**config.mk**
```make
export PLATFORM = ihp-sg13g2
export DESIGN_NAME = signed_div_seq
export DESIGN_NICKNAME = d
export VERILOG_FILES = /design/src/rtl/div_pkg.sv /design/src/rtl/twos_negate.sv /design/src/rtl/signed_div_seq.sv
export SDC_FILE = /design/constraint.sdc
export NUM_CORES = 1
export LEC_CHECK = 0
export BUFFER_PORTS_ARGS = -buffer_cell sg13g2_buf_2
export CAP_MARGIN = 40
export CORE_MARGIN = 20
export CORE_UTILIZATION = 55
export DETAILED_ROUTE_END_ITERATION = 6
export PLACE_DENSITY = 0.83
export REMOVE_ABC_BUFFERS = 1
export SYNTH_ARGS = -nofsm -noshare
export SYNTH_HDL_FRONTEND = slang
export SYNTH_SLANG_ARGS = --single-unit
export TNS_END_PERCENT = 10
```
**constraint.sdc**
```tcl
create_clock -name clock_i -period 5 [get_ports clock_i]
set_clock_uncertainty 0.1 [all_clocks]
set_input_delay 0.75 -clock clock_i [delete_from_list [all_inputs] [get_ports clock_i]]
set_output_delay 0.75 -clock clock_i [all_outputs]
set_load 0.1 [all_outputs]
```
**src/rtl/div_pkg.sv**
```systemverilog
// Shared definitions for the sequential signed divider.
// Contents:
//   div_state_e : sequencer state encoding
//   DIV_WIDTH   : default operand / result width
//   CNT_W       : width of the iteration counter (holds 0..DIV_WIDTH)
package div_pkg;

    localparam int unsigned DIV_WIDTH = 32;
    localparam int unsigned CNT_W     = $clog2(DIV_WIDTH) + 1;

    typedef enum logic [2:0] {
        StIdle,
        StAbsA,
        StAbsB,
        StDiv,
        StFixQ,
        StFixR,
        StDone
    } div_state_e;

endpackage

```
**src/rtl/twos_negate.sv**
```systemverilog
// Combinational two's-complement negator, shared by all sign steps of the divider.
// Ports:
//   enable_i : 1 = output -in_i, 0 = output in_i unchanged
//   in_i     : operand
//   out_o    : result
module twos_negate #(
    parameter int unsigned WIDTH = 32
) (
    input  logic             enable_i,
    input  logic [WIDTH-1:0] in_i,
    output logic [WIDTH-1:0] out_o
);

    assign out_o = enable_i ? (~in_i + WIDTH'(1)) : in_i;

endmodule

```
**src/rtl/signed_div_seq.sv**
```systemverilog
// Multi-cycle signed divider (C truncation semantics) for the DIV instruction.
// Sequence: IDLE -> ABS_A -> ABS_B -> DIV (WIDTH cycles) -> FIX_Q -> FIX_R -> DONE.
// A zero divisor skips straight from ABS_B to DONE with div_by_zero set.
// Ports:
//   clock_i        : rising-edge clock
//   reset_i        : synchronous active-high reset
//   start_i        : request a divide (sampled only in IDLE)
//   dividend_i     : signed dividend, sampled with start_i
//   divisor_i      : signed divisor, sampled with start_i
//   busy_o         : high in every state except IDLE
//   done_o         : one-cycle pulse, results valid
//   quotient_o     : signed quotient (LO)
//   remainder_o    : signed remainder (HI)
//   div_by_zero_o  : set with done_o for a zero divisor, held until next start
module signed_div_seq
    import div_pkg::*;
#(
    parameter int unsigned WIDTH = DIV_WIDTH
) (
    input  logic             clock_i,
    input  logic             reset_i,
    input  logic             start_i,
    input  logic [WIDTH-1:0] dividend_i,
    input  logic [WIDTH-1:0] divisor_i,
    output logic             busy_o,
    output logic             done_o,
    output logic [WIDTH-1:0] quotient_o,
    output logic [WIDTH-1:0] remainder_o,
    output logic             div_by_zero_o
);

    localparam int unsigned CntW = $clog2(WIDTH) + 1;

    div_state_e       state_q, state_d;
    logic [WIDTH-1:0] dvd_q, dvd_d;    // original dividend
    logic [WIDTH-1:0] dvs_q, dvs_d;    // original divisor
    logic [WIDTH-1:0] a_q, a_d;        // |A| shifting out, Q shifting in
    logic [WIDTH-1:0] b_q, b_d;        // |B|
    logic [WIDTH:0]   r_q, r_d;        // partial remainder
    logic [CntW-1:0]  cnt_q, cnt_d;
    logic             q_neg_q, q_neg_d;
    logic             r_neg_q, r_neg_d;
    logic [WIDTH-1:0] quo_q, quo_d;
    logic [WIDTH-1:0] rem_q, rem_d;
    logic             dbz_q, dbz_d;

    logic             neg_en;
    logic [WIDTH-1:0] neg_in;
    logic [WIDTH-1:0] neg_out;
    logic [WIDTH:0]   r_shift;

    twos_negate #(
        .WIDTH (WIDTH)
    ) u_negate (
        .enable_i (neg_en),
        .in_i     (neg_in),
        .out_o    (neg_out)
    );

    // Single input mux for the shared negator, selected by state.
    always_comb begin
        neg_en = 1'b0;
        neg_in = '0;
        case (state_q)
            StAbsA: begin
                neg_in = dvd_q;
                neg_en = dvd_q[WIDTH-1];
            end
            StAbsB: begin
                neg_in = dvs_q;
                neg_en = dvs_q[WIDTH-1];
            end
            StFixQ: begin
                neg_in = a_q;
                neg_en = q_neg_q;
            end
            StFixR: begin
                neg_in = r_q[WIDTH-1:0];
                neg_en = r_neg_q;
            end
            default: begin
                neg_en = 1'b0;
                neg_in = '0;
            end
        endcase
    end

    assign r_shift = {r_q[WIDTH-1:0], a_q[WIDTH-1]};

    always_comb begin
        state_d = state_q;
        dvd_d   = dvd_q;
        dvs_d   = dvs_q;
        a_d     = a_q;
        b_d     = b_q;
        r_d     = r_q;
        cnt_d   = cnt_q;
        q_neg_d = q_neg_q;
        r_neg_d = r_neg_q;
        quo_d   = quo_q;
        rem_d   = rem_q;
        dbz_d   = dbz_q;

        case (state_q)
            StIdle: begin
                if (start_i) begin
                    dvd_d   = dividend_i;
                    dvs_d   = divisor_i;
                    q_neg_d = dividend_i[WIDTH-1] ^ divisor_i[WIDTH-1];
                    r_neg_d = dividend_i[WIDTH-1];
                    dbz_d   = 1'b0;
                    state_d = StAbsA;
                end
            end
            StAbsA: begin
                a_d     = neg_out;
                state_d = StAbsB;
            end
            StAbsB: begin
                b_d   = neg_out;
                r_d   = '0;
                cnt_d = '0;
                if (neg_out == '0) begin
                    quo_d   = '0;
                    rem_d   = dvd_q;
                    dbz_d   = 1'b1;
                    state_d = StDone;
                end else begin
                    state_d = StDiv;
                end
            end
            StDiv: begin
                // Restoring step: subtract only when the result stays non-negative.
                if (r_shift >= {1'b0, b_q}) begin
                    r_d = r_shift - {1'b0, b_q};
                    a_d = {a_q[WIDTH-2:0], 1'b1};
                end else begin
                    r_d = r_shift;
                    a_d = {a_q[WIDTH-2:0], 1'b0};
                end
                cnt_d = cnt_q + CntW'(1);
                if (cnt_q == CntW'(WIDTH - 1)) begin
                    state_d = StFixQ;
                end
            end
            StFixQ: begin
                quo_d   = neg_out;
                state_d = StFixR;
            end
            StFixR: begin
                rem_d   = neg_out;
                state_d = StDone;
            end
            StDone: begin
                cnt_d   = '0;
                state_d = StIdle;
            end
            default: begin
                state_d = StIdle;
            end
        endcase
    end

    always_ff @(posedge clock_i) begin
        if (reset_i) begin
            state_q <= StIdle;
            dvd_q   <= '0;
            dvs_q   <= '0;
            a_q     <= '0;
            b_q     <= '0;
            r_q     <= '0;
            cnt_q   <= '0;
            q_neg_q <= 1'b0;
            r_neg_q <= 1'b0;
            quo_q   <= '0;
            rem_q   <= '0;
            dbz_q   <= 1'b0;
        end else begin
            state_q <= state_d;
            dvd_q   <= dvd_d;
            dvs_q   <= dvs_d;
            a_q     <= a_d;
            b_q     <= b_d;
            r_q     <= r_d;
            cnt_q   <= cnt_d;
            q_neg_q <= q_neg_d;
            r_neg_q <= r_neg_d;
            quo_q   <= quo_d;
            rem_q   <= rem_d;
            dbz_q   <= dbz_d;
        end
    end

    assign busy_o        = (state_q != StIdle);
    assign done_o        = (state_q == StDone);
    assign quotient_o    = quo_q;
    assign remainder_o   = rem_q;
    assign div_by_zero_o = dbz_q;

endmodule

```
**ihp-sg13g2_excerpts/config.mk**
```make
# From ihp-sg13g2/config.mk (excerpt)
# The design's config.mk overrides what is set with ?=.
export DONT_USE_CELLS += \
sg13g2_lgcp_1 \
sg13g2_sighold \
sg13g2_slgcp_1 \
sg13g2_dfrbp_2
export MIN_ROUTING_LAYER    ?= Metal2
export MAX_ROUTING_LAYER    ?= Metal5
```
**ihp-sg13g2_excerpts/tech.lef**
```lef
# From ihp-sg13g2/lef/sg13g2_tech.lef (excerpt)
LAYER Metal2
  TYPE ROUTING ;
  DIRECTION VERTICAL ;
  PITCH 0.48 ;
  WIDTH 0.20 ;
END Metal2
LAYER Metal3
  TYPE ROUTING ;
  DIRECTION HORIZONTAL ;
  PITCH 0.42 ;
  WIDTH 0.20 ;
END Metal3
LAYER Metal4
  TYPE ROUTING ;
  DIRECTION VERTICAL ;
  PITCH 0.48 ;
  WIDTH 0.20 ;
END Metal4
LAYER Metal5
  TYPE ROUTING ;
  DIRECTION HORIZONTAL ;
  PITCH 0.42 ;
  WIDTH 0.20 ;
END Metal5
# From ihp-sg13g2/lef/sg13g2_stdcell.lef (excerpt)
SITE CoreSite
  CLASS CORE ;
  SIZE 0.48 BY 3.78 ;
END CoreSite
```
**ihp-sg13g2_excerpts/setRC.tcl**
```tcl
# From ihp-sg13g2/setRC.tcl (excerpt)
# Resistance in kohm and capacitance in pF, per um of wire. Final timing uses extracted values instead.
set_layer_rc -layer Metal2 -resistance 2.53519E-03 -capacitance 1.69121E-04
set_layer_rc -layer Metal3 -resistance 1.54329E-03 -capacitance 1.82832E-04
set_layer_rc -layer Metal4 -resistance 6.31424E-04 -capacitance 1.66454E-04
set_layer_rc -layer Metal5 -resistance 6.84051E-04 -capacitance 8.57431E-05
set_wire_rc -signal -resistance 2.07259E-03 -capacitance 1.73072E-04
set_wire_rc -clock -resistance 2.48603E-03 -capacitance 1.44812E-04
```
**ihp-sg13g2_excerpts/cells.lib**
```liberty
/* Excerpt of the cell library that the flow read, with its values unchanged. It holds, for a
   selection of cell families, the type with the most instances after synthesis. Some cells of the
   worst setup path after synthesis are included. Some of that path's arcs have their delay table,
   with only the index points near the path's slews and loads. Where several tables fit an arc's
   edges, the slowest sets its delay; tables that set no delay on this path are left out. The other
   tables are samples, cut to their first index points. Everything else is left out. */
/* ihp-sg13g2/lib/sg13g2_stdcell_typ_1p20V_25C.lib */
library (sg13g2_stdcell_typ_1p20V_25C) {
  delay_model : table_lookup;
  capacitive_load_unit (1,pf);
  leakage_power_unit : "1pW";
  time_unit : "1ns";
  voltage_unit : "1V";
  input_threshold_pct_fall : 50;
  input_threshold_pct_rise : 50;
  nom_temperature : 25;
  nom_voltage : 1.2;
  output_threshold_pct_fall : 50;
  output_threshold_pct_rise : 50;
  slew_lower_threshold_pct_fall : 20;
  slew_lower_threshold_pct_rise : 20;
  slew_upper_threshold_pct_fall : 80;
  slew_upper_threshold_pct_rise : 80;
  operating_conditions (sg13g2_stdcell_typ_1p20V_25C) {
    process : 1;
    temperature : 25;
    voltage : 1.2;
  }
  power_lut_template (POWER_7x7ds1) {
    variable_1 : input_transition_time;
    variable_2 : total_output_net_capacitance;
  }
  lu_table_template (TIMING_DELAY_7x7ds1) {
    variable_1 : input_net_transition;
    variable_2 : total_output_net_capacitance;
  }
  power_lut_template (passive_POWER_7x1ds1) {
    variable_1 : input_transition_time;
  }
  cell (sg13g2_a21oi_1) {
    area : 9.072;
    cell_leakage_power : 114.477;
    pin (Y) {
      direction : "output";
      function : "!((A1*A2)+B1)";
      max_capacitance : 0.3;
      internal_power () {
        related_pin : "B1";
        rise_power (POWER_7x7ds1) {
          index_1 ("0.0186, 0.0966, 0.174");
          index_2 ("0.001, 0.0234");
          values ( \
            "0.00220478, 0.00264468", \
            "0.00214634, 0.00240001", \
            "0.00229774, 0.00232475" \
          );
        }
      }
    }
    pin (A1) {
      direction : "input";
      capacitance : 0.00301392;
    }
    pin (A2) {
      direction : "input";
      capacitance : 0.00304949;
    }
    pin (B1) {
      direction : "input";
      capacitance : 0.00287829;
    }
  }
  cell (sg13g2_a22oi_1) {
    area : 10.8486;
    pin (Y) {
      direction : "output";
      function : "!((A1*A2)+(B1*B2))";
      max_capacitance : 0.3;
      timing () {
        related_pin : "B1";
        timing_sense : negative_unate;
        timing_type : combinational;
        when : "(A1 * !A2)";
        cell_rise (TIMING_DELAY_7x7ds1) {
          index_1 ("0.0186, 0.0966");
          index_2 ("0.001, 0.0234, 0.039");
          values ( \
            "0.0570122, 0.189285, 0.279486", \
            "0.0875936, 0.225227, 0.315707" \
          );
        }
      }
    }
    pin (A1) {
      direction : "input";
      capacitance : 0.00310361;
    }
    pin (A2) {
      direction : "input";
      capacitance : 0.00309569;
    }
    pin (B1) {
      direction : "input";
      capacitance : 0.00303787;
    }
    pin (B2) {
      direction : "input";
      capacitance : 0.00301539;
    }
  }
  cell (sg13g2_and3_1) {
    area : 12.7008;
    pin (X) {
      direction : "output";
      function : "(A*B*C)";
      max_capacitance : 0.3;
      timing () {
        related_pin : "C";
        timing_sense : positive_unate;
        timing_type : combinational;
        cell_rise (TIMING_DELAY_7x7ds1) {
          index_1 ("0.0966, 0.174, 0.3294");
          index_2 ("0.001, 0.0234, 0.039");
          values ( \
            "0.132, 0.208011, 0.252019", \
            "0.152779, 0.230248, 0.274508", \
            "0.18448, 0.264937, 0.309197" \
          );
        }
      }
    }
    pin (A) {
      direction : "input";
      capacitance : 0.00253572;
    }
    pin (B) {
      direction : "input";
      capacitance : 0.00251441;
    }
    pin (C) {
      direction : "input";
      capacitance : 0.00252248;
    }
  }
  cell (sg13g2_buf_2) {
    area : 9.072;
    pin (X) {
      direction : "output";
      function : "A";
      max_capacitance : 0.6;
      timing () {
        related_pin : "A";
        timing_sense : positive_unate;
        timing_type : combinational;
        cell_rise (TIMING_DELAY_7x7ds1) {
          index_1 ("0.0186, 0.0966");
          index_2 ("0.001, 0.0468, 0.078");
          values ( \
            "0.0560683, 0.126202, 0.169967", \
            "0.0935084, 0.164723, 0.20844" \
          );
        }
      }
    }
    pin (A) {
      direction : "input";
      capacitance : 0.00261926;
    }
  }
  cell (sg13g2_dfrbpq_1) {
    area : 48.9888;
    cell_leakage_power : 510.516;
    pin (Q) {
      direction : "output";
      function : "IQ";
      max_capacitance : 0.3;
    }
    pin (CLK) {
      direction : "input";
      capacitance : 0.00276968;
      internal_power () {
        rise_power (passive_POWER_7x1ds1) {
          index_1 ("0.0186, 0.0966, 0.174");
          values ( \
            "0.0110468, 0.0106605, 0.0106869" \
          );
        }
      }
    }
    pin (D) {
      direction : "input";
      capacitance : 0.00141962;
    }
    pin (RESET_B) {
      direction : "input";
      capacitance : 0.00508666;
    }
    ff (IQ,IQN) {
      clear : "RESET_B'";
      clocked_on : "CLK";
      next_state : "D";
    }
  }
  cell (sg13g2_mux2_1) {
    area : 18.144;
    pin (X) {
      direction : "output";
      function : "(!S*A0)+(S*A1)";
      max_capacitance : 0.3;
      timing () {
        related_pin : "S";
        timing_sense : negative_unate;
        timing_type : combinational;
        when : "(A0 * !A1)";
        cell_fall (TIMING_DELAY_7x7ds1) {
          index_1 ("0.0186, 0.0966");
          index_2 ("0.001, 0.0234, 0.039");
          values ( \
            "0.138607, 0.204684, 0.240811", \
            "0.171992, 0.237997, 0.274246" \
          );
        }
      }
    }
    pin (A0) {
      direction : "input";
      capacitance : 0.00278055;
    }
    pin (A1) {
      direction : "input";
      capacitance : 0.00288461;
    }
    pin (S) {
      direction : "input";
      capacitance : 0.00505031;
    }
  }
  cell (sg13g2_nand2_1) {
    area : 7.2576;
    cell_leakage_power : 81.2456;
    pin (Y) {
      direction : "output";
      function : "!(A*B)";
      max_capacitance : 0.3;
    }
    pin (A) {
      direction : "input";
      capacitance : 0.00288593;
    }
    pin (B) {
      direction : "input";
      capacitance : 0.00297812;
    }
  }
  cell (sg13g2_nand3_1) {
    area : 9.072;
    pin (Y) {
      direction : "output";
      function : "!(A*B*C)";
      max_capacitance : 0.3;
      timing () {
        related_pin : "B";
        timing_sense : negative_unate;
        timing_type : combinational;
        cell_fall (TIMING_DELAY_7x7ds1) {
          index_1 ("0.0186, 0.0966");
          index_2 ("0.001, 0.0234");
          values ( \
            "0.0533148, 0.188643", \
            "0.0793009, 0.223065" \
          );
        }
      }
    }
    pin (A) {
      direction : "input";
      capacitance : 0.00287977;
    }
    pin (B) {
      direction : "input";
      capacitance : 0.00300949;
    }
    pin (C) {
      direction : "input";
      capacitance : 0.00297917;
    }
  }
  cell (sg13g2_nor4_2) {
    area : 21.7728;
    pin (Y) {
      direction : "output";
      function : "!(A+B+C+D)";
      max_capacitance : 0.6;
      timing () {
        related_pin : "A";
        timing_sense : negative_unate;
        timing_type : combinational;
        cell_rise (TIMING_DELAY_7x7ds1) {
          index_1 ("0.0186, 0.0966");
          index_2 ("0.001, 0.0468");
          values ( \
            "0.111204, 0.386114", \
            "0.13666, 0.41212" \
          );
        }
      }
    }
    pin (A) {
      direction : "input";
      capacitance : 0.00575888;
    }
    pin (B) {
      direction : "input";
      capacitance : 0.00571716;
    }
    pin (C) {
      direction : "input";
      capacitance : 0.00567206;
    }
    pin (D) {
      direction : "input";
      capacitance : 0.00553397;
    }
  }
}
```
==> Word level (Yosys, flattened, before mapping) <==
Cells that the tools add are included.
{ "totals": {"reg_bits": 236, "inputBits": 67, "output_inout_bits": 67, "wordCells": 62} }
{ "op_classes": {"addsub": 3, "n_lt_le_gt_ge": 1, "n_eq_ne": 10, "muxes": 19, "n_bitwise": 2, "n_reduce_logical": 15} }
{ "ops": {"columns": ["cell", "count"], "rows": [
  ["32-bit one-hot mux with 2 select lines", 4],
  ["32-bit two-way mux", 4],
  ["32-bit one-hot mux with 4 select lines", 1],
  ["33-bit by 32-bit greater-or-equal comparator with 1-bit output", 1],
  ["32-bit by 1-bit adder with 32-bit output (second input constant)", 1],
  ["32-bit zero test", 1],
  ["32-bit inverter", 1],
  ["32-bit subtractor", 1],
  ["3-bit one-hot mux with 6 select lines", 1],
  ["6-bit one-hot mux with 2 select lines", 1],
  ["2-bit nonzero test", 6],
  ["3-bit == test (second input constant)", 3],
  ["3-bit two-way mux", 3],
  ["2-bit AND reduction", 4],
  ["6-bit by 1-bit adder with 6-bit output (second input constant)", 1],
  ["3-bit by 2-bit == test with 1-bit output (second input constant)", 2],
  ["6-bit by 5-bit == test with 1-bit output (second input constant)", 1],
  ["2-bit != test (second input constant)", 3],
  ["1-bit one-hot mux with 4 select lines", 1],
  ["3-bit by 1-bit == test with 1-bit output (second input constant)", 1],
  ["3-bit zero test", 1],
  ["1-bit two-way mux", 3],
  ["3-bit AND reduction", 1],
  ["3-bit nonzero test", 1],
  ["3 further kinds", 3]
]} }

==> Longest topological paths before layout <==
{ "depth": {"ltp_word": 8, "ltp_mapped": 18, "mapped_depth_nobuf": 12} }

==> Hierarchy <==
Synthesis repeated with hierarchy kept, for this count alone.
{ "hier_totals": {"hier_cells": 1846, "hier_area_um2": 25785.2} }
{ "by_module_without_submodules": {"columns": ["module", "instances", "cells_per_inst", "area_each_um2", "seq_area_each_um2"], "rows": [
  ["signed_div_seq", 1, 1748, 24682.0, 11512.4],
  ["twos_negate", 1, 98, 1103.2, 0.0]
]} }

==> Least setup slack after synthesis <==
No wires, ideal clock.
{ "synth_timing": {"path_kind": "flip-flop to flip-flop", "start": "register state_q[0]", "end": "register rem_q[15], in the netlist remainder_o[15]", "setup_ns": 0.124, "arrival_time_ns": 2.041, "required_ns": 4.776, "path_slack_ns": 2.735, "path_stages_with_launch": 18, "path_buffers": 6, "period_less_slack_ns": 2.265, "cell_sequence": "dfrbpq_1 -> buf_8 -> mux2_1 -> mux2_1 -> a22oi_1 -> buf_2 -> nand3_1 -> buf_4 -> nor4_2 -> nand4_1 -> buf_4 -> nor4_2 -> and3_1 -> buf_8 -> nor2_2 -> buf_8 -> a221oi_1 -> nor2_1"} }
{ "synth_via": {"elab_chain_len": 8, "word_cells_on_any_way": 14, "cone_classes": "add/sub (1); eq/ne (5); mux (4); bitwise (1); reduce/logical (3)"} }
{ "synth_rtl": {"columns": ["item", "line_no", "source"], "rows": [
  ["start, declared", "signed_div_seq.sv:34", "div_state_e state_q, state_d;"],
  ["start signal, assigned", "signed_div_seq.sv:166", "state_q <= StIdle;"],
  ["start signal, assigned", "signed_div_seq.sv:179", "state_q <= state_d;"],
  ["3-bit == test, or another cell as far along", "signed_div_seq.sv:64, signed_div_seq.sv:104", null],
  ["32-bit one-hot mux with 4 select lines", "signed_div_seq.sv:64", "case (state_q)"],
  ["32-bit inverter", "twos_negate.sv:14", "assign out_o = enable_i ? (~in_i + WIDTH'(1)) : in_i;"],
  ["32-bit by 1-bit adder with 32-bit output", "twos_negate.sv:14", null],
  ["32-bit two-way mux", "twos_negate.sv:14", null],
  ["32-bit zero test", "signed_div_seq.sv:123", "if (neg_out == '0) begin"],
  ["2-bit != test (no source line)", null, null],
  ["2-bit AND reduction (no source line)", null, null],
  ["end signal, assigned", "signed_div_seq.sv:189", "rem_q <= rem_d;"],
  ["end, declared", "signed_div_seq.sv:44", "logic [WIDTH-1:0] rem_q, rem_d;"]
]} }
Parallel ways exist; a longest one is shown, timed or not.
A chain may end at the register's enable or synchronous reset.

==> Worst setup path in the final report <==
{ "layout_timing": {"start": "register state_q[0]", "end": "register rem_q[21], in the netlist remainder_o[21]"} }
Same word-level chain as after synthesis.

==> Cells and area after synthesis, for the excerpt's cell types <==
{ "synth_cells_by_type": {"columns": ["cell", "count", "total_area_um2"], "rows": [
  ["nand2_1", 296, 2148.2],
  ["a21oi_1", 263, 2385.9],
  ["dfrbpq_1", 235, 11512.4],
  ["a22oi_1", 76, 824.5],
  ["nand3_1", 76, 689.5],
  ["mux2_1", 28, 508.0],
  ["buf_2", 16, 145.2],
  ["nor4_2", 6, 130.6],
  ["and3_1", 4, 50.8],
  ["types not in the excerpt (25)", 758, 7373.7],
  ["all cells", 1758, 25768.9]
]} }

==> Cell delays on the worst setup path before layout <==
No wires, ideal clock.
{ "synth_launch": {"path_kind": "flip-flop to flip-flop", "launch_clock_arrival_ns": 0.0000} }
{ "synth_arcs": {"columns": ["cell", "pins", "edge_in_out", "input_slew_ns", "fanout", "load_cap_pF", "arc_delay_ns"], "rows": [
  ["dfrbpq_1", "CLK -> Q", "rise -> rise", 0.0000, 1, 0.0087, 0.1698],
  ["buf_8", "A -> X", "rise -> rise", 0.0467, 7, 0.0306, 0.0812],
  ["mux2_1", "S -> X", "rise -> fall", 0.0299, 1, 0.0027, 0.1486],
  ["mux2_1", "A0 -> X", "fall -> fall", 0.0350, 1, 0.0029, 0.1102],
  ["a22oi_1", "B1 -> Y", "fall -> rise", 0.0351, 1, 0.0027, 0.0734],
  ["buf_2", "A -> X", "rise -> rise", 0.0651, 5, 0.0146, 0.0994],
  ["nand3_1", "B -> Y", "rise -> fall", 0.0431, 1, 0.0036, 0.0771],
  ["buf_4", "A -> X", "fall -> fall", 0.0610, 6, 0.0210, 0.0968],
  ["nor4_2", "B -> Y", "fall -> rise", 0.0323, 3, 0.0087, 0.1570],
  ["nand4_1", "B -> Y", "rise -> fall", 0.1415, 1, 0.0036, 0.1295],
  ["buf_4", "A -> X", "fall -> fall", 0.0917, 5, 0.0179, 0.1094],
  ["nor4_2", "A -> Y", "fall -> rise", 0.0310, 6, 0.0178, 0.2162],
  ["and3_1", "C -> X", "rise -> rise", 0.2120, 1, 0.0087, 0.1874],
  ["buf_8", "A -> X", "rise -> rise", 0.0563, 7, 0.0248, 0.0835],
  ["nor2_2", "B -> Y", "rise -> fall", 0.0275, 4, 0.0186, 0.0456],
  ["buf_8", "A -> X", "fall -> fall", 0.0508, 10, 0.0292, 0.0884],
  ["a221oi_1", "B1 -> Y", "fall -> rise", 0.0275, 1, 0.0030, 0.1164],
  ["nor2_1", "B -> Y", "rise -> fall", 0.1374, 1, 0.0014, 0.0509]
]} }
{ "synth_path_end": {"arrival_time_ns": 2.0408, "required_ns": 4.7762, "path_slack_ns": 2.7354} }

==> impl_metrics.toml <==
[logic_synthesis]
yosys-top-cells-area = "dfrbpq_1 45%, a21oi_1 9.3%, nand2_1 8.3%, o21ai_1 4.2%, buf_1 3.6%"
synth-main-ff-cell = "dfrbpq_1"
synth.most_common_cell = "nand2_1"
yosysTopAreaCellShare_pct = 44.7
netlist_top_cells_count = "296 x nand2_1, 263 x a21oi_1, 235 x dfrbpq_1"
synth_cell_types = 34
yosysTopAreaCell = "dfrbpq_1"
synth-seq-cells = 235
syn_area_sq_mm = 0.0258
synthCells = 1758
yosysWarningCount = 1
synth.yosys.seq_area_share_pct = 44.7
syn-mean-instance-area_sq_um = 14.7

[run]
maxCapViolations = 0

[setup_path]
cpMostUsedCell = "buf_1"
cp_top_family = "simple AND/OR/NAND/NOR gates"
critPathLaunch = "state_q[0]$_SDFFE_PP0P_"
cp_num_buf_inv = 6
cp.required_ns = 5.07
crit_path_cell_trace = "buf_1 -> buf_1 -> buf_1 -> buf_1 -> mux2_1 -> and2_1 -> nor4_2 -> nand4_1 -> nor2_1 -> nand4_1 -> nor4_2 -> and3_1 -> nor2_2 -> buf_1 -> buf_1 -> a221oi_1 -> nor2_1"
path_class = "flop to flop"
endpoint_kind = "flop"
cp_max_fo = 8
timing.rr.start = "state_q[0]$_SDFFE_PP0P_"
slowest_stage = "nor4_2"
start_kind = "flop"
critical_path.max_stage_delay_ns = 0.34
worst_ep_arrival_time_ns = 3.83
r2r_slack_ns = 1.24

[place]
dp.cells = 2111
io_buffers = 133
dp.final_hpwl_microns = 47100
place.gp.congestion = 0.551
pre_cts_slack_ns = 1.37
dpl-instance-area_sq_mm = 0.0283

[global_route]
antenna_found_initial = 0
gr-total-overflow = 0
grt_max_degree = 9
grt_pass1_vias = 13300
groute.usage.overall_pct = 11.8
grt_pass1_wl_microns = 91300

[die]
dieArea_sq_mm = 0.0658
boundaryPins = 134
start_util_pct = 56.4
fp.dieH_microns = 256
die_w_microns = 256
n_tap_cell = 0
fp-row-count = 56
coreArea_sq_mm = 0.0457

[min_path]
hold_start = "dvs_q[20]$_SDFFE_PP0P_"
hold_class = "flop to flop"

[timing]
timing.fmax_mhz = 266
max_slew_margin_pct = 78.3
setup_violations = 0
drv_fanout = 0
max_slew.worst_pin.slew_ns = 0.543
min_period_ns = 3.76
slew_viol_final = 0
timing.final.crit_share_pct = 75.3
hold_violations = 0
fin_hold_ws_ns = 0.204
fin_ws_ns = 1.24
tns_ns = 0
rsz0062_at_grt = "false"

[route]
vias = 13500
wl_metal2_microns = 28500
drt-vias-per-instance = 6.27
route.metal4.wl_microns = 3110
drtIter0Drc = 934
wl_per_cell_microns = 27.5
firstDrtPassIters = 5
drt-total-wl_microns = 59200
drtAntennaViolNets = 0
routed-wl-metal3_microns = 27500
drc = 0

[cts]
cts_tree = "done"
cts.clk_slew.worst_paths_ns = 0.03
ctsHoldBuffers = 0
cts-root-buf = "buf_8"
cts_resized = 0
clk_latency_ns = 0.30
clk_path_buf_depth = 3
cts-htree-levels = 3
cts-buffers-inserted = 39
cts_setup_buffers = 0
cts.sinks = 235

[layout]
drive_above_1_share_pct = 8.55
fin_area_sq_mm = 0.0300
area_growth_pct = 16.3
diodes = 0
fin_nets = 2219
final_core_util_pct = 65.5
finalNonFillerCells = 2153
n_fill_cell = 2287

[power]
ir_drop_v = 0.00556
power.total_mw = 6.76
p_leak_nw = 1140
powerDensity_mw_per_mm2 = 226

[run_status]
outcome = "complete, no violations"
-- final cells by class --
type	count	area, sq um	share of cell area, %
clock buffer	42	1710	5.70
tie	235	1710	5.69
sequential	235	11500	38.4
inverter	46	252	0.842
timing repair buffer	289	2340	7.81
multi-input combinational	1306	12400	41.5
-- tightest hold or removal path: cells and delay by family (launching register included) --
family	cells	cell delay, ns
flops	1	0.18
compound gates	1	0.05
simple gates	1	0.04
-- registers in the layout, indices dropped and copies added (netlist names) --
name,count
a_q,32
b_q,32
cnt_q,6
div_by_zero_o,1
dvd_q,32
dvs_q,32
q_neg_q,1
quotient_o,32
r_q,32
remainder_o,32
state_q,3
-- cell usage in the layout, fill, tap and decap left out, types with 12 or more instances in the layout --
cell      instances
xor2_1           41
nand2b_1         32
buf_16           33
tiehi           235
inv_1            45
nor2_1          112
nand3_1          76
or2_1            12
dfrbpq_1        235
o21ai_1         119
nor3_1           24
nand3b_1         26
a21o_1           13
and2_1           37
xnor2_1          56
buf_2           133
a21oi_1         263
a22oi_1          76
mux2_1           28
nand2_1         296
a221oi_1         18
nor2b_1          33
buf_1           156
nand4_1          16
-- power breakdown --
group          internal, mW  total [mW]  switching [mW]
clock                  1.09        1.65           0.564
sequential             2.88        3.04           0.157
combinational         0.693        2.06            1.37
total                  4.67        6.76            2.09
-- cells by family after synthesis --
group	after synthesis	share of synthesized area (%)
buffers and inverters	216	7.01
and+or+nand+nor	692	22.6
xor gates and xnor gates	97	5.46
DFF	235	44.7
AOI/OAI and AO/OA	489	18.3
other	1	0.0282
muxes	28	1.97
-- routing by layer --
metal,global-route usage (%),part of all wire (%),vias up
Metal4,0.239,5.3,13
Metal5,0.0369,0.29,-
Metal1,-,-,6737
Metal2,28.1,48,6211
Metal3,19.6,46,533
-- path summary, 6_finish.rpt --
check	end	depth (start not counted)
max reg2reg	remainder_o[21]$_SDFFE_PP0P_	17
max	remainder_o[21]$_SDFFE_PP0P_	17
min	dvs_q[20]$_SDFFE_PP0P_	2
min reg2reg	dvs_q[20]$_SDFFE_PP0P_	2
Power figures use the tool's default switching activity.
